Note: the PDK is modified. The flow below ran on ASAP7 with modified .lib files, in which the cells' delays, pin capacitances and power were randomly rescaled. The results are therefore not those of the original ASAP7. The other PDK files (.lef, .gds, wire RC) are unchanged.

### config.mk
export PLATFORM = asap7
export DESIGN_NAME = serial_add_ctrl
export DESIGN_NICKNAME = d
export VERILOG_FILES = /design/src/rtl/serial_add_ctrl.sv
export SDC_FILE = /design/constraint.sdc
export NUM_CORES = 1
export LEC_CHECK = 0
export ABC_AREA = 1
export BUFFER_PORTS_ARGS = -buffer_cell BUFx2_ASAP7_75t_R
export CORE_MARGIN = 1.2
export CORE_UTILIZATION = 58
export CORNER = WC
export CTS_BUF_LIST = BUFx4_ASAP7_75t_R
export CTS_CLUSTER_DIAMETER = 40
export DETAILED_ROUTE_END_ITERATION = 10
export PLACE_DENSITY = 0.84
export SLEW_MARGIN = 10
export SYNTH_ARGS = -nofsm -noshare
export SYNTH_HDL_FRONTEND = slang
export SYNTH_SLANG_ARGS = --single-unit
export WC_NLDM_LIB_FILES = /design/modified/asap7sc7p5t_AO_RVT_SS_nldm_211120.lib /design/modified/asap7sc7p5t_INVBUF_RVT_SS_nldm_220122.lib /design/modified/asap7sc7p5t_OA_RVT_SS_nldm_211120.lib /design/modified/asap7sc7p5t_SIMPLE_RVT_SS_nldm_211120.lib /design/modified/asap7sc7p5t_SEQ_RVT_SS_nldm_220123.lib
### constraint.sdc
# times in ps, capacitances in fF
create_clock -name clk -period 360 [get_ports clk]
set_clock_uncertainty 20 [all_clocks]
set_input_delay 36 -clock clk [delete_from_list [all_inputs] [get_ports clk]]
set_output_delay 36 -clock clk [all_outputs]
set_load 3 [all_outputs]
### src/rtl/serial_add_ctrl.sv
// Bit-serial adder sequencer: drives an external registered full-adder stage
// one bit pair per step, LSB first, and assembles the sum with a carry-out.
module serial_add_ctrl #(
  parameter int WIDTH = 8,
  parameter int LAT   = 2
) (
  input  logic             clk,
  input  logic             rst,
  input  logic             in_valid,
  output logic             in_ready,
  input  logic [WIDTH-1:0] op_a,
  input  logic [WIDTH-1:0] op_b,
  input  logic             cin,
  output logic             fa_a,
  output logic             fa_b,
  output logic             fa_c,
  input  logic             fa_sum,
  input  logic             fa_carry,
  output logic             out_valid,
  input  logic             out_ready,
  output logic [WIDTH-1:0] result,
  output logic             cout
);

  localparam int IDXW = (WIDTH > 1) ? $clog2(WIDTH) : 1;
  localparam int PHW  = $clog2(LAT + 1);
  localparam logic [IDXW-1:0] LAST_IDX  = IDXW'(WIDTH - 1);
  localparam logic [PHW-1:0]  SAMPLE_PH = PHW'(LAT);

  typedef enum logic [1:0] {IDLE, RUN, DONE} state_t;

  state_t           state_q;
  logic [WIDTH-1:0] a_q, b_q, res_q;
  logic [IDXW-1:0]  idx_q;
  logic [PHW-1:0]   phase_q;
  logic             in_ready_q, out_valid_q, cout_q;
  logic             fa_a_q, fa_b_q, fa_c_q;
  logic [WIDTH-1:0] res_d;

  // Sum bits arrive LSB first, so shift them in from the top.
  assign res_d = (res_q >> 1) | (WIDTH'(fa_sum) << (WIDTH - 1));

  always_ff @(posedge clk) begin
    if (rst) begin
      state_q     <= IDLE;
      a_q         <= '0;
      b_q         <= '0;
      res_q       <= '0;
      idx_q       <= '0;
      phase_q     <= '0;
      in_ready_q  <= 1'b1;
      out_valid_q <= 1'b0;
      cout_q      <= 1'b0;
      fa_a_q      <= 1'b0;
      fa_b_q      <= 1'b0;
      fa_c_q      <= 1'b0;
    end else begin
      case (state_q)
        IDLE: begin
          if (in_valid && in_ready_q) begin
            a_q        <= op_a >> 1;
            b_q        <= op_b >> 1;
            fa_a_q     <= op_a[0];
            fa_b_q     <= op_b[0];
            fa_c_q     <= cin;
            idx_q      <= '0;
            phase_q    <= '0;
            in_ready_q <= 1'b0;
            state_q    <= RUN;
          end
        end
        RUN: begin
          if (phase_q == SAMPLE_PH) begin
            res_q   <= res_d;
            phase_q <= '0;
            if (idx_q == LAST_IDX) begin
              cout_q      <= fa_carry;
              out_valid_q <= 1'b1;
              state_q     <= DONE;
            end else begin
              fa_a_q <= a_q[0];
              fa_b_q <= b_q[0];
              fa_c_q <= fa_carry;
              a_q    <= a_q >> 1;
              b_q    <= b_q >> 1;
              idx_q  <= idx_q + 1'b1;
            end
          end else begin
            phase_q <= phase_q + 1'b1;
          end
        end
        DONE: begin
          if (out_ready) begin
            out_valid_q <= 1'b0;
            in_ready_q  <= 1'b1;
            state_q     <= IDLE;
          end
        end
        default: state_q <= IDLE;
      endcase
    end
  end

  assign in_ready  = in_ready_q;
  assign out_valid = out_valid_q;
  assign result    = res_q;
  assign cout      = cout_q;
  assign fa_a      = fa_a_q;
  assign fa_b      = fa_b_q;
  assign fa_c      = fa_c_q;

endmodule
### asap7_excerpts/config.mk
# Some lines of asap7/config.mk
# A value set with ?= is a default, which the design's own settings replace.
export DONT_USE_CELLS          = *x1p*_ASAP7* *xp*_ASAP7*
export DONT_USE_CELLS          += SDF* ICG*
export MIN_ROUTING_LAYER       ?= M2
export MIN_CLK_ROUTING_LAYER   ?= M4
export MAX_ROUTING_LAYER       ?= M7
### asap7_excerpts/tech.lef
# Some lines of asap7/lef/asap7_tech_1x_201209.lef
LAYER M2
  TYPE ROUTING ;
  DIRECTION HORIZONTAL ;
  WIDTH 0.018 ;
  PITCH 0.045 0.036 ;
END M2
LAYER M3
  TYPE ROUTING ;
  DIRECTION VERTICAL ;
  PITCH 0.036 ;
  WIDTH 0.018 ;
END M3
LAYER M4
  TYPE ROUTING ;
  DIRECTION HORIZONTAL ;
  PITCH 0.048 ;
  WIDTH 0.024 ;
END M4
LAYER M5
  TYPE ROUTING ;
  DIRECTION VERTICAL ;
  PITCH 0.048 ;
  WIDTH 0.024 ;
END M5
LAYER M6
  TYPE ROUTING ;
  DIRECTION HORIZONTAL ;
  PITCH 0.064 ;
  WIDTH 0.032 ;
END M6
LAYER M7
  TYPE ROUTING ;
  DIRECTION VERTICAL ;
  PITCH 0.064 ;
  WIDTH 0.032 ;
  TYPE ROUTING ;
  DIRECTION VERTICAL ;
END M7
# Some lines of asap7/lef/asap7sc7p5t_28_R_1x_220121a.lef
SITE asap7sc7p5t
  CLASS CORE ;
  SIZE 0.054 BY 0.270 ;
END asap7sc7p5t
### asap7_excerpts/setRC.tcl
# Some lines of asap7/setRC.tcl
# Resistance in kohm and capacitance in fF, per um of wire. Final timing uses extracted values instead.
set_layer_rc -layer M2 -resistance 4.62311E-02 -capacitance 1.84542E-01
set_layer_rc -layer M3 -resistance 3.63251E-02 -capacitance 1.53955E-01
set_layer_rc -layer M4 -resistance 2.03083E-02 -capacitance 1.89434E-01
set_layer_rc -layer M5 -resistance 1.93005E-02 -capacitance 1.71593E-01
set_layer_rc -layer M6 -resistance 1.18619E-02 -capacitance 1.76146E-01
set_layer_rc -layer M7 -resistance 1.25311E-02 -capacitance 1.47030E-01
set_wire_rc -signal -resistance 3.23151E-02 -capacitance 1.73323E-01
set_wire_rc -clock -resistance 5.13971E-02 -capacitance 1.44549E-01
### asap7_excerpts/modified/cells.lib
/* modified .lib: these are not the original PDK's values */
/* Excerpt of the modified library that the flow read. It holds, for a selection of cell families,
   the type with the most total area after synthesis of run 1. Some cells of the worst setup path
   after layout of run 1 are included. Delay tables are given for some arcs of that path, cut to the
   rows and columns near its slews and loads. The other tables are samples, cut to their first index
   points. All files have the units and conditions of the first. Everything else is left out. */
/* /design/modified/asap7sc7p5t_AO_RVT_SS_nldm_211120.lib (modified) */
library (asap7sc7p5t_AO_RVT_SS_nldm_211120) {
  delay_model : table_lookup;
  capacitive_load_unit (1,ff);
  leakage_power_unit : "1pW";
  time_unit : "1ps";
  voltage_unit : "1V";
  nom_voltage : 0.63;
  lu_table_template (delay_template_7x7_x1) {
    variable_1 : input_net_transition;
    variable_2 : total_output_net_capacitance;
  }
  power_lut_template (power_template_7x7_x1) {
    variable_1 : input_transition_time;
    variable_2 : total_output_net_capacitance;
  }
  cell (AOI211x1_ASAP7_75t_R) {
    area : 0.17496;
    pin (Y) {
      direction : output;
      function : "(!A1 * !B * !C) + (!A2 * !B * !C)";
      max_capacitance : 46.08;
      timing () {
        related_pin : "A1";
        timing_sense : negative_unate;
        timing_type : combinational;
        cell_rise (delay_template_7x7_x1) {
          index_1 ("40, 80, 160");
          index_2 ("0.72, 1.44, 2.88");
          values ( \
            "18.4453, 23.4648, 32.9396", \
            "21.3719, 27.156, 37.5301", \
            "24.5648, 31.6657, 43.9175" \
          );
        }
      }
    }
    pin (A1) {
      direction : input;
      capacitance : 0.798768;
      rise_capacitance : 0.796041;
      fall_capacitance : 0.798768;
    }
    pin (A2) {
      direction : input;
      capacitance : 0.885005;
      rise_capacitance : 0.875029;
      fall_capacitance : 0.885005;
    }
    pin (B) {
      direction : input;
      capacitance : 0.861122;
      rise_capacitance : 0.851951;
      fall_capacitance : 0.861122;
    }
    pin (C) {
      direction : input;
      capacitance : 0.949629;
      rise_capacitance : 0.949629;
      fall_capacitance : 0.946636;
    }
  }
  cell (AOI21x1_ASAP7_75t_R) {
    area : 0.11664;
    leakage_power () {
      value : 1935.38;
    }
    pin (Y) {
      direction : output;
      function : "(!A1 * !B) + (!A2 * !B)";
      max_capacitance : 23.04;
      internal_power () {
        related_pin : "B";
        when : "(!A1 * !A2)";
        rise_power (power_template_7x7_x1) {
          index_1 ("5, 10");
          index_2 ("0.36, 0.72, 1.44");
          values ( \
            "0.180587, 0.182798, 0.184949", \
            "0.177475, 0.178647, 0.181691" \
          );
        }
      }
    }
    pin (A1) {
      direction : input;
      capacitance : 1.08092;
      rise_capacitance : 1.07185;
      fall_capacitance : 1.08092;
    }
    pin (A2) {
      direction : input;
      capacitance : 0.92962;
      rise_capacitance : 0.92962;
      fall_capacitance : 0.927258;
    }
    pin (B) {
      direction : input;
      capacitance : 1.11967;
      rise_capacitance : 1.11967;
      fall_capacitance : 1.11745;
    }
  }
}
/* /design/modified/asap7sc7p5t_INVBUF_RVT_SS_nldm_220122.lib (modified) */
library (asap7sc7p5t_INVBUF_RVT_SS_nldm_211120) {
  lu_table_template (delay_template_7x7_x1) {
    variable_1 : input_net_transition;
    variable_2 : total_output_net_capacitance;
  }
  cell (BUFx2_ASAP7_75t_R) {
    area : 0.0729;
    pin (Y) {
      direction : output;
      function : "A";
      max_capacitance : 92.16;
      timing () {
        related_pin : "A";
        timing_sense : positive_unate;
        timing_type : combinational;
        cell_rise (delay_template_7x7_x1) {
          index_1 ("5, 10, 20");
          index_2 ("11.52, 23.04");
          values ( \
            "40.6332, 66.5114", \
            "41.9653, 67.7873", \
            "44.471, 70.3717" \
          );
        }
      }
    }
    pin (A) {
      direction : input;
      capacitance : 0.52676;
      rise_capacitance : 0.52676;
      fall_capacitance : 0.52663;
    }
  }
  cell (BUFx6f_ASAP7_75t_R) {
    area : 0.1458;
    leakage_power () {
      value : 5940.6;
    }
    pin (Y) {
      direction : output;
      function : "A";
      max_capacitance : 184.32;
    }
    pin (A) {
      direction : input;
      capacitance : 1.16401;
      rise_capacitance : 1.16401;
      fall_capacitance : 1.16274;
    }
  }
  cell (INVx1_ASAP7_75t_R) {
    area : 0.04374;
    leakage_power () {
      value : 685.943;
    }
    pin (Y) {
      direction : output;
      function : "!A";
      max_capacitance : 46.08;
      timing () {
        related_pin : "A";
        timing_sense : negative_unate;
        timing_type : combinational;
        cell_fall (delay_template_7x7_x1) {
          index_1 ("20, 40, 80, 160, 320");
          index_2 ("1.44, 2.88");
          values ( \
            "17.2632, 24.2587", \
            "23.5335, 31.9242", \
            "32.2549, 44.0278", \
            "43.8698, 60.0924", \
            "59.4999, 82.2933" \
          );
        }
      }
    }
    pin (A) {
      direction : input;
      capacitance : 0.61928;
      rise_capacitance : 0.61928;
      fall_capacitance : 0.61858;
    }
  }
}
/* /design/modified/asap7sc7p5t_OA_RVT_SS_nldm_211120.lib (modified) */
library (asap7sc7p5t_OA_RVT_SS_nldm_211120) {
  lu_table_template (delay_template_7x7_x1) {
    variable_1 : input_net_transition;
    variable_2 : total_output_net_capacitance;
  }
  cell (OAI21x1_ASAP7_75t_R) {
    area : 0.11664;
    leakage_power () {
      value : 3073.83;
    }
    pin (Y) {
      direction : output;
      function : "(!A1 * !A2) + (!B)";
      max_capacitance : 46.08;
      timing () {
        related_pin : "A1";
        timing_sense : negative_unate;
        timing_type : combinational;
        cell_rise (delay_template_7x7_x1) {
          index_1 ("5, 10, 20");
          index_2 ("0.72, 1.44");
          values ( \
            "13.2986, 17.4137", \
            "14.5402, 18.6357", \
            "17.2026, 21.3084" \
          );
        }
      }
    }
    pin (A1) {
      direction : input;
      capacitance : 1.01796;
      rise_capacitance : 1.01796;
      fall_capacitance : 1.0083;
    }
    pin (A2) {
      direction : input;
      capacitance : 0.865623;
      rise_capacitance : 0.865623;
      fall_capacitance : 0.863774;
    }
    pin (B) {
      direction : input;
      capacitance : 1.15588;
      rise_capacitance : 1.15497;
      fall_capacitance : 1.15588;
    }
  }
}
/* /design/modified/asap7sc7p5t_SIMPLE_RVT_SS_nldm_211120.lib (modified) */
library (asap7sc7p5t_SIMPLE_RVT_SS_nldm_211120) {
  lu_table_template (delay_template_7x7_x1) {
    variable_1 : input_net_transition;
    variable_2 : total_output_net_capacitance;
  }
  power_lut_template (power_template_7x7_x1) {
    variable_1 : input_transition_time;
    variable_2 : total_output_net_capacitance;
  }
  cell (AND2x4_ASAP7_75t_R) {
    area : 0.1458;
    leakage_power () {
      value : 7136.73;
    }
    pin (Y) {
      direction : output;
      function : "(A * B)";
      max_capacitance : 184.32;
      timing () {
        related_pin : "A";
        timing_sense : positive_unate;
        timing_type : combinational;
        cell_rise (delay_template_7x7_x1) {
          index_1 ("20, 40, 80");
          index_2 ("2.88, 5.76");
          values ( \
            "34.545, 40.7187", \
            "39.836, 46.0126", \
            "47.8587, 54.2337" \
          );
        }
      }
    }
    pin (A) {
      direction : input;
      capacitance : 1.03857;
      rise_capacitance : 1.03857;
      fall_capacitance : 1.01726;
    }
    pin (B) {
      direction : input;
      capacitance : 0.997212;
      rise_capacitance : 0.996624;
      fall_capacitance : 0.997212;
    }
  }
  cell (NAND2x1_ASAP7_75t_R) {
    area : 0.08748;
    leakage_power () {
      value : 785.323;
    }
    pin (Y) {
      direction : output;
      function : "(!A) + (!B)";
      max_capacitance : 46.08;
      timing () {
        related_pin : "B";
        timing_sense : negative_unate;
        timing_type : combinational;
        cell_rise (delay_template_7x7_x1) {
          index_1 ("20, 40, 80");
          index_2 ("1.44, 2.88, 5.76");
          values ( \
            "16.0702, 22.9442, 36.4014", \
            "21.1591, 28.2402, 41.6364", \
            "28.3048, 37.8904, 52.4047" \
          );
        }
      }
      internal_power () {
        related_pin : "B";
        rise_power (power_template_7x7_x1) {
          index_1 ("5, 10");
          index_2 ("0.72, 1.44");
          values ( \
            "0.122319, 0.126145", \
            "0.117295, 0.122086" \
          );
        }
      }
    }
    pin (A) {
      direction : input;
      capacitance : 1.06363;
      rise_capacitance : 1.06363;
      fall_capacitance : 1.02628;
    }
    pin (B) {
      direction : input;
      capacitance : 1.06311;
      rise_capacitance : 1.063;
      fall_capacitance : 1.06311;
    }
  }
  cell (NOR2x1_ASAP7_75t_R) {
    area : 0.08748;
    leakage_power () {
      value : 1650.09;
    }
    pin (Y) {
      direction : output;
      function : "(!A * !B)";
      max_capacitance : 46.08;
      timing () {
        related_pin : "A";
        timing_sense : negative_unate;
        timing_type : combinational;
        cell_rise (delay_template_7x7_x1) {
          index_1 ("5, 10, 20");
          index_2 ("0.72, 1.44");
          values ( \
            "11.2952, 15.0618", \
            "12.6172, 16.4117", \
            "14.9058, 18.7287" \
          );
        }
      }
    }
    pin (A) {
      direction : input;
      capacitance : 1.10004;
      rise_capacitance : 1.06832;
      fall_capacitance : 1.10004;
    }
    pin (B) {
      direction : input;
      capacitance : 1.11812;
      rise_capacitance : 1.11812;
      fall_capacitance : 1.1161;
    }
  }
  cell (OR3x1_ASAP7_75t_R) {
    area : 0.08748;
    leakage_power () {
      value : 1177.71;
    }
    pin (Y) {
      direction : output;
      function : "(A) + (B) + (C)";
      max_capacitance : 46.08;
      timing () {
        related_pin : "A";
        timing_sense : positive_unate;
        timing_type : combinational;
        cell_rise (delay_template_7x7_x1) {
          index_1 ("5, 10, 20");
          index_2 ("0.72, 1.44, 2.88");
          values ( \
            "14.6306, 18.3371, 25.4394", \
            "15.957, 19.6816, 26.8174", \
            "18.6021, 22.307, 29.3617" \
          );
        }
      }
    }
    pin (A) {
      direction : input;
      capacitance : 0.538195;
      rise_capacitance : 0.538195;
      fall_capacitance : 0.53747;
    }
    pin (B) {
      direction : input;
      capacitance : 0.500685;
      rise_capacitance : 0.494223;
      fall_capacitance : 0.500685;
    }
    pin (C) {
      direction : input;
      capacitance : 0.501196;
      rise_capacitance : 0.49244;
      fall_capacitance : 0.501196;
    }
  }
  cell (XNOR2x2_ASAP7_75t_R) {
    area : 0.16038;
    leakage_power () {
      value : 4657.54;
    }
    pin (Y) {
      direction : output;
      function : "(A * B) + (!A * !B)";
      max_capacitance : 92.16;
      timing () {
        related_pin : "A";
        timing_sense : positive_unate;
        timing_type : combinational;
        when : "B";
        cell_rise (delay_template_7x7_x1) {
          index_1 ("5, 10, 20");
          index_2 ("1.44, 2.88");
          values ( \
            "21.5914, 25.576", \
            "22.4874, 26.4735", \
            "24.2535, 28.2323" \
          );
        }
      }
    }
    pin (A) {
      direction : input;
      capacitance : 0.857081;
      rise_capacitance : 0.856308;
      fall_capacitance : 0.857081;
    }
    pin (B) {
      direction : input;
      capacitance : 0.815851;
      rise_capacitance : 0.815851;
      fall_capacitance : 0.734966;
    }
  }
}
/* /design/modified/asap7sc7p5t_SEQ_RVT_SS_nldm_220123.lib (modified) */
library (asap7sc7p5t_SEQ_RVT_SS_nldm_220123) {
  lu_table_template (delay_template_7x7) {
    variable_1 : input_net_transition;
    variable_2 : total_output_net_capacitance;
  }
  power_lut_template (passive_power_template_7x1) {
    variable_1 : input_transition_time;
  }
  cell (DFFHQNx1_ASAP7_75t_R) {
    area : 0.2916;
    leakage_power () {
      value : 3683.44;
    }
    pin (QN) {
      direction : output;
      function : "IQN";
      max_capacitance : 46.08;
      timing () {
        related_pin : "CLK";
        timing_sense : non_unate;
        timing_type : rising_edge;
        cell_rise (delay_template_7x7) {
          index_1 ("20, 40");
          index_2 ("0.72, 1.44, 2.88");
          values ( \
            "58.0169, 63.9692, 73.7296", \
            "63.32, 69.2718, 79.0319" \
          );
        }
      }
    }
    pin (CLK) {
      direction : input;
      capacitance : 0.446638;
      rise_capacitance : 0.446567;
      fall_capacitance : 0.446638;
      internal_power () {
        when : "(!D * !QN)";
        fall_power (passive_power_template_7x1) {
          index_1 ("5, 10");
          values ( \
            "0.397146, 0.395295" \
          );
        }
      }
    }
    pin (D) {
      direction : input;
      capacitance : 0.524726;
      rise_capacitance : 0.524726;
      fall_capacitance : 0.518657;
    }
    ff (IQN,IQNN) {
      clocked_on : "CLK";
      next_state : "!D";
    }
  }
}
(results with the modified .lib)
Cells and area after synthesis of run 1, for the excerpt's cell types
Instances and area: DFFHQNx1 (number 35, area 10.206 um2); AOI21x1 (number 33, area 3.849 um2); NAND2x1 (number 26, area 2.274 um2); OAI21x1 (number 19, area 2.216 um2); NOR2x1 (number 21, area 1.837 um2); INVx1 (number 37, area 1.618 um2); BUFx6f (number 4, area 0.583 um2); BUFx2 (number 7, area 0.510 um2); AOI211x1 (number 2, area 0.350 um2); OR3x1 (number 3, area 0.262 um2); XNOR2x2 (number 1, area 0.160 um2); AND2x4 (number 1, area 0.146 um2); types not in the excerpt (10) (number 43, area 4.199 um2); total (number 232, area 28.212 um2).

Slew, load and delay along the final worst setup path of run 1
With extracted wires. A load is pins plus wire; the timer also models wire resistance, so a delay can differ from the table's value at that load.

Kind: reg2reg. Clock arrival at the launching flip-flop: 54.3 ps.

Arc by arc: DFFHQNx1 (pins CLK to QN, transitions rise to rise, input wire delay 0.0 ps, input transition 25.2 ps, fanout 3, output load 1.84 fF, arc delay 68.0 ps); INVx1 (pins A to Y, transitions rise to fall, input wire delay 0.1 ps, input transition 34.9 ps, fanout 2, output load 2.07 fF, arc delay 25.4 ps); NAND2x1 (pins B to Y, transitions fall to rise, input wire delay 0.2 ps, input transition 29.2 ps, fanout 3, output load 2.27 fF, arc delay 22.3 ps); AND2x4 (pins A to Y, transitions rise to rise, input wire delay 0.2 ps, input transition 35.2 ps, fanout 2, output load 2.67 fF, arc delay 38.1 ps); BUFx2 (pins A to Y, transitions rise to rise, input wire delay 0.1 ps, input transition 19.3 ps, fanout 20, output load 22.64 fF, arc delay 67.2 ps); INVx1 (pins A to Y, transitions rise to fall, input wire delay 4.7 ps, input transition 124.4 ps, fanout 2, output load 1.84 fF, arc delay 42.6 ps); AOI211x1 (pins A1 to Y, transitions fall to rise, input wire delay 0.1 ps, input transition 47.7 ps, fanout 1, output load 0.57 fF, arc delay 17.9 ps).

Arrival: 341.3 ps. Data required time: 376.5 ps. Setup slack: 35.2 ps.

(results with the modified .lib)
==> run_results.csv, run 1 <==
group,metric,value,unit
outcome,outcome,"finished, final reports clean",
clock_network,cts-root-buf,"BUFx4",
place,dp_slack,39.79,ps
routing,routed-wl-m4,27,um
hold_path,hold_end,"b_q[6]$_SDFFE_PP0P_",
clock_network,path_clk_slew,25,ps
die,coreArea,46.66,um2
routing,ant_nets,0,
timing,worst_slack,35.20,ps
worst_setup_path,crit_path_max_incr_delay,68,ps
die,start_util,0.6047,
final_layout,final-instance-count-excl-fill,322,
routing,drt-initial-drc-count,53,
final_layout,num_antenna_cells,0,
timing,setup_viol,0,
yosys,synthArstFlopShare,0,
global_routing,grt_overflow,0,
power,power.density,7576,nW/um2
global_routing,grt_max_degree,37,
timing,slew_viol_final,0,
global_routing,grt-busiest-layer,"M2",
worst_setup_path,cp-start-kind,"flop",
worst_setup_path,cp.required,376,ps
timing,worst_pin_slew,175.9,ps
yosys,netlist_instances,232,
die,die_area,87.87,um2
global_routing,grt_pass1_vias,1776,
die,row_count,25,
timing,fin_crit,324.8,ps
routing,wl_per_cell,1.311,um
global_routing,grt.m4_usage,0.02517,
yosys,syn_avg_cell_area,0.1216,um2
routing,num_vias,1887,
place,dp.cells,310,
global_routing,use_m3,0.1162,
place,dp_hpwl,309.9,um
worst_setup_path,worstPathCellList,"INVx1 > NAND2x1 > AND2x4 > BUFx2 > INVx1 > AOI211x1",
final_layout,nets,294,
timing,max_freq,3079,MHz
timing,post-route-period-util,0.9022,
clock_network,cts_tree,"done",
timing,tns,0,ps
timing,rsz0062_at_grt,"false",
routing,drc,0,
final_layout,drive_gt1_frac,0.2721,
worst_setup_path,rrSetupSlack,35,ps
worst_setup_path,cp_max_fo,20,
routing,vias_per_cell,5.860,
final_layout,areaGrowthSynthToFinish,15.25,%
global_routing,grtUsageTotal,0.06422,
final_layout,utilization,0.6969,
hold_path,hold_path.class,"primary input to flop",
timing,hold_viol,0,
power,leakage,427.7,nW
power,power,0.2463,mW
yosys,synthFlopType,"DFFHQNx1",
yosys,ys_seq_area_frac,0.3618,
place,place_congestion,0.5038,
yosys,synth-seq-cells,35,
worst_setup_path,rr_worst_depth,6,
worst_setup_path,cpMaxStageDelayCell,"DFFHQNx1",
yosys,yosysWarningCount,1,
yosys,ys_types,22,
worst_setup_path,r2r_end,"state_q[0]$_SDFFE_PP0P_",
die,num_io_pins,37,
worst_setup_path,critPathArrivalTime,341,ps
routing,wl_m2,174,um
worst_setup_path,crit_path_end_kind,"flop",
power,ir_drop,1843,uV
routing,wl,422,um
worst_setup_path,crit_start,"phase_q[1]$_SDFFE_PP0P_",
worst_setup_path,path_class,"flop to flop",
clock_network,clock_latency,55,ps
routing,drtPass1Iterations,3,
global_routing,use_m2,0.1407,
final_layout,fillerInstances,283,
hold_path,hp-start,"op_b[7]",
die,die_width,9.374,um
yosys,syn_nets,255,
place,numPortBuffers,36,
worst_setup_path,timing.critical_path.mode_cell,"INVx1",
yosys,syn-cell-area,28.21,um2
global_routing,grt_pass1_wl,735,um
clock_network,cts_sinks,35,
hold_path,holdPathStages,4,
clock_network,cts_buffers,5,
worst_setup_path,r2r_start,"phase_q[1]$_SDFFE_PP0P_",
clock_network,cts-htree-levels,2,
die,die_h,9.374,um
clock_network,cts_max_path_buffers,2,
job,cap_viol_max_count,0,
routing,wl_m3,191,um
timing,slew_headroom,0.4504,
synthesized netlist by cell type (2+ instances only):
library cell  count  area (um2)
INVx1            37       1.618
AOI21x1          33       3.849
AO21x1           20       1.750
AOI211x1          2      0.3499
BUFx6f            4      0.5832
OR3x1             3      0.2624
BUFx3             4      0.3499
NAND2x2           3      0.4374
INVx4             2      0.1750
NOR2x1           21       1.837
OAI21x1          19       2.216
BUFx2             7      0.5103
NAND2x1          26       2.274
OA21x2            9      0.9185
DFFHQNx1         35       10.21
worst max path at each step:
| stage | slack (ps) | cells past startpoint | to |
|---|---|---|---|
| after floorplan | 58 | 7 | result[4]$_SDFFE_PP0P_ |
| final | 35 | 6 | state_q[0]$_SDFFE_PP0P_ |
| after CTS | 38 | 6 | state_q[0]$_SDFFE_PP0P_ |
| after detailed placement | 40 | 6 | state_q[0]$_SDFFE_PP0P_ |
| after global routing | 19 | 6 | state_q[0]$_SDFFE_PP0P_ |
| after global placement | 42 | 6 | state_q[0]$_SDFFE_PP0P_ |
critical path: cells and delay by family, from the launching register on:
kind                   cells  cell delay (ps)
and+or+nand+nor            2               60
AOI/OAI and AO/OA          1               18
DFF                        1               68
buffers and inverters      3              135
kinds of logic after synthesis:
family | count (synthesis) | share of synthesized area
and+or+nand+nor | 58 | 0.1933
AOI/OAI and AO/OA | 83 | 0.3220
xor gates and xnor gates | 1 | 0.005685
buffers and inverters | 55 | 0.1173
DFF | 35 | 0.3618
sequential cells by signal, indices dropped and copies added (netlist names), 2 cells and up:
name     count
a_q          7
result       8
b_q          7
phase_q      2
state_q      2
idx_q        3
report_power, final:
part           switching (mW)  total (mW)  internal (mW)
logic                  0.0607      0.0895         0.0285
registers             0.00800       0.103         0.0948
clock network          0.0331      0.0539         0.0208
per-layer routing:
metal / up-vias / part of all wire
M1: 809 / -
M2: 979 / 0.41
M3: 74 / 0.45
M4: 25 / 0.064
M5: 0 / 0.066
M6: 0 / 0
M7: - / 0
timing repair:
item | in CTS | in global routing
resized for setup | 0 | 0
hold buffers | 4 | 0
endpoints found under the hold margin | 4 | 0
setup buffers | 0 | 0
final cells by class:
class | count | area (um2) | share of cell area
multi-input combinational | 142 | 14.70 | 0.4520
sequential | 35 | 10.21 | 0.3139
timing repair buffer | 47 | 3.543 | 0.1090
inverter | 40 | 1.866 | 0.05740
tap | 50 | 1.458 | 0.04484
clock buffer | 5 | 0.5103 | 0.01570
clock inverter | 3 | 0.2333 | 0.007175
per-stage QoR:
step                      hold slack (ps)  cell area (um2)
after CTS                           1.030            32.51
after global routing                1.111            32.51
after detailed placement            37.94            31.48
final                               1.308            32.51
after floorplan                     23.46            28.21
after global placement              37.89            31.48
placed cells by master (no fill, tap or decap), drive strengths merged:
cell type  count
AND2           2
AO21          20
AOI21         33
AOI211         2
BUF           52
DFFHQN        35
INV           43
NAND2         29
NAND3          1
NOR2          22
OA21           9
OAI21         19
OR3            3
OR4            1
XNOR2          1
Power figures use the tool's default switching activity.
==> run 2: changes to the inputs <==
--- a/config.mk
+++ b/config.mk
@@ -14,6 +14,7 @@
 export CTS_CLUSTER_DIAMETER = 40
 export DETAILED_ROUTE_END_ITERATION = 10
 export PLACE_DENSITY = 0.84
+export SETUP_SLACK_MARGIN = 10.0
 export SLEW_MARGIN = 10
 export SYNTH_ARGS = -nofsm -noshare
 export SYNTH_HDL_FRONTEND = slang
==> constraint.sdc (replaced) <==
# times in ps, capacitances in fF
create_clock -name clk -period 350 [get_ports clk]
set_clock_uncertainty 20 [all_clocks]
set_input_delay 35 -clock clk [delete_from_list [all_inputs] [get_ports clk]]
set_output_delay 35 -clock clk [all_outputs]
set_load 3 [all_outputs]
(results with the modified .lib)
==> run_results.csv, run 2 (same netlist as run 1, synthesis figures left out) <==
group,metric,value,unit
outcome,outcome,"finished, final reports clean",
global_routing,grt.m4_usage,0.02051,
clock_network,cts_max_path_buffers,2,
final_layout,final_cell_mix,"46 x BUFx2, 37 x INVx1, 35 x DFFHQNx1, 33 x AOI21x1, 26 x NAND2x1",
worst_setup_path,worstPathCellList,"INVx4 > NAND3x1 > NAND2x2 > BUFx2 > OAI21x1 > AOI21x1",
die,start_util,0.6047,
timing,max_freq,3226,MHz
routing,drt-initial-drc-count,23,
final_layout,multi_input_area,14.70,um2
timing,rsz0062_at_grt,"false",
worst_setup_path,cp-start-kind,"flop",
place,numPortBuffers,36,
clock_network,clock_latency,53,ps
timing,post-route-period-util,0.8857,
worst_setup_path,crit_path_max_incr_delay,91,ps
clock_network,cts_tree,"done",
worst_setup_path,critPathArrivalTime,325,ps
hold_path,hold_path.class,"primary input to flop",
timing,fin_crit,310.0,ps
die,num_io_pins,37,
job,cap_viol_max_count,0,
final_layout,regArea,10.21,um2
timing,tns,0,ps
power,ir_drop,2469,uV
hold_path,hp-start,"op_b[7]",
timing,hold_viol,0,
worst_setup_path,cp.required,365,ps
worst_setup_path,crit_path_end_kind,"flop",
die,die_width,9.374,um
routing,vias_per_cell,5.836,
global_routing,grt-busiest-layer,"M2",
clock_network,cts-root-buf,"BUFx4",
timing,slew_viol_final,0,
clock_network,post_cts_resized,0,
timing,slew_headroom,0.4493,
final_layout,num_antenna_cells,0,
clock_network,path_clk_slew,22,ps
clock_network,cts_buffers,5,
worst_setup_path,r2r_start,"state_q[0]$_SDFFE_PP0P_",
clock_network,cts_sinks,35,
clock_network,cts_setup_buffers,0,
final_layout,nets,296,
worst_setup_path,cp_max_fo,19,
timing,setup_viol,0,
routing,drtPass1Iterations,2,
clock_network,hold_buffers,4,
die,die_area,87.87,um2
die,coreArea,46.66,um2
final_layout,final_common_cell,"BUFx2",
hold_path,hold_end,"b_q[6]$_SDFFE_PP0P_",
routing,wl_m2,180,um
final_layout,utilization,0.6991,
clock_network,cts-htree-levels,2,
worst_setup_path,rrSetupSlack,40,ps
final_layout,areaGrowthSynthToFinish,15.61,%
worst_setup_path,path_class,"flop to flop",
timing,worst_pin_slew,176.2,ps
worst_setup_path,rr_worst_depth,6,
die,die_h,9.374,um
global_routing,use_m2,0.1480,
global_routing,grt_pass1_vias,1799,
routing,num_vias,1891,
global_routing,grt_overflow,0,
final_layout,largest_reg_flops,8,
routing,wl_m3,197,um
routing,drc,0,
global_routing,grtUsageTotal,0.06559,
routing,ant_nets,0,
worst_setup_path,cpMaxStageDelayCell,"DFFHQNx1",
die,row_count,25,
routing,wl,425,um
power,leakage,429.2,nW
routing,wl_per_cell,1.312,um
routing,routed-wl-m4,24,um
worst_setup_path,r2r_end,"a_q[4]$_SDFFE_PP0P_",
final_layout,fillerInstances,260,
place,dp_hpwl,322.5,um
global_routing,grt_pass1_wl,761,um
global_routing,use_m3,0.1220,
final_layout,drive_gt1_frac,0.2774,
power,power.density,7807,nW/um2
hold_path,holdPathStages,4,
global_routing,grt_max_degree,29,
place,place_congestion,0.4983,
## run 2: per-stage QoR
step	hold WS, ps	instance area, um2	instances	setup WS (ps)	power [mW]
floorplan	22.46	28.21	232	48.35	0.1919
CTS	2.653	32.62	324	40.39	0.2562
global placement	37.89	31.55	312	47.54	0.2000
global route	2.775	32.62	324	27.55	0.2646
finish	3.649	32.62	324	40.02	0.2546
detailed placement	39.23	31.55	312	44.57	0.2007
## run 2: metal layers
metal,share of wire,vias up
M1,-,813
M2,0.42,973
M3,0.46,80
M4,0.056,25
M5,0.054,0
M6,0,0
M7,0,-
## run 2: where the power goes
group          switching [mW]  leakage (nW)  internal (mW)
logic                  0.0625           308         0.0292
clock network          0.0291          12.8         0.0274
registers             0.00835           108         0.0976
total                   0.100           429          0.154
## run 2: worst max-delay path: cells and delay by family, from the launching register on
| family | cells | cell delay, ps |
|---|---|---|
| AOI/OAI and AO/OA | 2 | 40 |
| buffers and inverters | 2 | 93 |
| DFF | 1 | 91 |
| and+or+nand+nor | 2 | 43 |
## run 2: worst max-delay path by stage
| stage | from | endpoint | slack (ps) | cells after the start |
|---|---|---|---|---|
| 2_1_floorplan | state_q[0]$_SDFFE_PP0P_ | result[4]$_SDFFE_PP0P_ | 48 | 7 |
| 3_3_place_gp | state_q[0]$_SDFFE_PP0P_ | b_q[1]$_SDFFE_PP0P_ | 48 | 6 |
| 3_5_place_dp | state_q[0]$_SDFFE_PP0P_ | a_q[3]$_SDFFE_PP0P_ | 45 | 6 |
| 4_1_cts | state_q[0]$_SDFFE_PP0P_ | a_q[3]$_SDFFE_PP0P_ | 40 | 6 |
| 5_1_grt | state_q[0]$_SDFFE_PP0P_ | a_q[1]$_SDFFE_PP0P_ | 28 | 6 |
| 6_report | state_q[0]$_SDFFE_PP0P_ | a_q[4]$_SDFFE_PP0P_ | 40 | 6 |
## run 2: area by class of cell
cell class / count / area share
tap: 50 / 0.04470
clock inverter: 1 / 0.001788
sequential: 35 / 0.3129
multi-input combinational: 142 / 0.4506
timing repair buffer: 49 / 0.1109
inverter: 40 / 0.05722
clock buffer: 7 / 0.02190
==> run 3: changes to the inputs <==
--- a/config.mk
+++ b/config.mk
@@ -13,6 +13,7 @@
 export CTS_BUF_LIST = BUFx4_ASAP7_75t_R
 export CTS_CLUSTER_DIAMETER = 40
 export DETAILED_ROUTE_END_ITERATION = 10
+export HOLD_SLACK_MARGIN = 12.0
 export PLACE_DENSITY = 0.84
 export SETUP_SLACK_MARGIN = 10.0
 export SLEW_MARGIN = 10
(results with the modified .lib)
==> run_results.csv, run 3 (same netlist as run 1, synthesis figures left out) <==
group,metric,value,unit
final_layout,final_cell_mix,"67 x BUFx2, 37 x INVx1, 35 x DFFHQNx1, 33 x AOI21x1, 26 x NAND2x1",
place,numPortBuffers,36,
power,p_comb_frac,0.369,
die,num_io_pins,37,
clock_network,hold_buffers,25,
timing,fin_crit,310.5,ps
global_routing,grt_max_degree,29,
power,power,0.2579,mW
final_layout,regArea,10.21,um2
final_layout,fillerInstances,252,
clock_network,cts_buffers,5,
timing,hold_viol,0,
place,dpl_cell_area,31.55,um2
worst_setup_path,path_class,"flop to flop",
final_layout,num_antenna_cells,0,
die,coreArea,46.66,um2
die,die_width,9.374,um
final_layout,final-instance-count-excl-fill,345,
timing,worst_slack,39.46,ps
die,row_count,25,
place,dp.cells,312,
hold_path,hold_path.class,"primary input to flop",
routing,drt-initial-drc-count,20,
timing,slew_headroom,0.4483,
worst_setup_path,cp-start-kind,"flop",
timing,tns,0,ps
final_layout,multi_input_area,14.70,um2
hold_path,hp-start,"out_ready",
worst_setup_path,cp.required,365,ps
place,dp_slack,44.57,ps
worst_setup_path,critPathArrivalTime,325,ps
clock_network,cts_setup_buffers,0,
timing,slew_viol_final,0,
die,start_util,0.6047,
timing,hold_ws,21.20,ps
power,p_sw,0.1009,mW
worst_setup_path,crit_start,"state_q[0]$_SDFFE_PP0P_",
final_layout,drive_gt1_frac,0.3288,
routing,ant_nets,0,
clock_network,cts_max_path_buffers,2,
die,die_area,87.87,um2
global_routing,grt_pass1_wl,777,um
clock_network,post_cts_resized,0,
clock_network,cts-htree-levels,2,
timing,post-route-period-util,0.8873,
timing,max_freq,3220,MHz
routing,drc,0,
final_layout,largest_reg_flops,8,
power,ir_drop,2474,uV
power,clock_power_share,0.220,
clock_network,cts_tree,"done",
place,dp_hpwl,322.5,um
power,internal-power,0.1565,mW
final_layout,areaGrowthSynthToFinish,21.04,%
timing,setup_viol,0,
routing,drtPass1Iterations,2,
power,leakage,450.0,nW
worst_setup_path,crit_path_end_kind,"flop",
die,die_h,9.374,um
clock_network,cts_sinks,35,
power,power.density,7551,nW/um2
global_routing,grt_pass1_vias,1877,
place,place_congestion,0.4983,
clock_network,path_clk_slew,22,ps
global_routing,grt_overflow,0,
final_layout,nets,317,
routing,vias_per_cell,5.759,
routing,wl,442,um
worst_setup_path,r2r_start,"state_q[0]$_SDFFE_PP0P_",
job,cap_viol_max_count,0,
outcome,outcome,"finished, final reports clean",
clock_network,clock_latency,53,ps
timing,rsz0062_at_grt,"false",
worst_setup_path,cp_max_fo,19,
routing,wl_per_cell,1.281,um
final_layout,final_common_cell,"BUFx2",
power,p_sw_frac,0.3915,
global_routing,grtUsageTotal,0.06690,
clock_network,cts-root-buf,"BUFx4",
final_layout,utilization,0.7319,
power,seqPwrFrac,0.411,
final_layout,design_area,34.15,um2
timing,worst_pin_slew,176.5,ps
routing,num_vias,1987,
## run 3: cell type report
| class | count | area share |
|---|---|---|
| Clock buffer | 7 | 0.02092 |
| Multi-Input combinational cell | 142 | 0.4304 |
| Timing Repair Buffer | 70 | 0.1507 |
| Inverter | 40 | 0.05465 |
| Sequential cell | 35 | 0.2989 |
| Clock inverter | 1 | 0.001708 |
| Tap cell | 50 | 0.04270 |
## run 3: path summary, 6_finish.rpt
check	endpoint	slack [ps]	cells after the start
hold reg to reg	out_valid$_SDFFE_PP0P_	39	1
hold / removal	out_valid$_SDFFE_PP0P_	21	5
setup / recovery	a_q[4]$_SDFFE_PP0P_	39	6
setup reg to reg	a_q[4]$_SDFFE_PP0P_	39	6
## run 3: worst max-delay path: stages (launching register included)
cell	delay, ps
DFFHQNx1	91
INVx4	32
NAND3x1	23
NAND2x2	20
BUFx2	62
OAI21x1	27
AOI21x1	13
## run 3: power by group through the flow
| stage | Sequential [mW] | Clock, mW | Combinational, mW |
|---|---|---|---|
| after floorplan | 0.108 | 0 | 0.0840 |
| after global placement | 0.109 | 0 | 0.0913 |
| after detailed placement | 0.109 | 0 | 0.0919 |
| after CTS | 0.106 | 0.0572 | 0.0957 |
| after global routing | 0.107 | 0.0600 | 0.101 |
| final | 0.106 | 0.0567 | 0.0951 |
## run 3: layer usage
layer / wire length (um) / vias to the layer above / global-route usage / share of wire
M1: - / 855 / - / -
M2: 179 / 1015 / 0.1471 / 0.40
M3: 209 / 92 / 0.1280 / 0.47
M4: 29 / 25 / 0.02005 / 0.066
M5: 24 / 0 / 0.03105 / 0.054
M6: 0 / 0 / 0 / 0
M7: 0 / - / 0 / 0
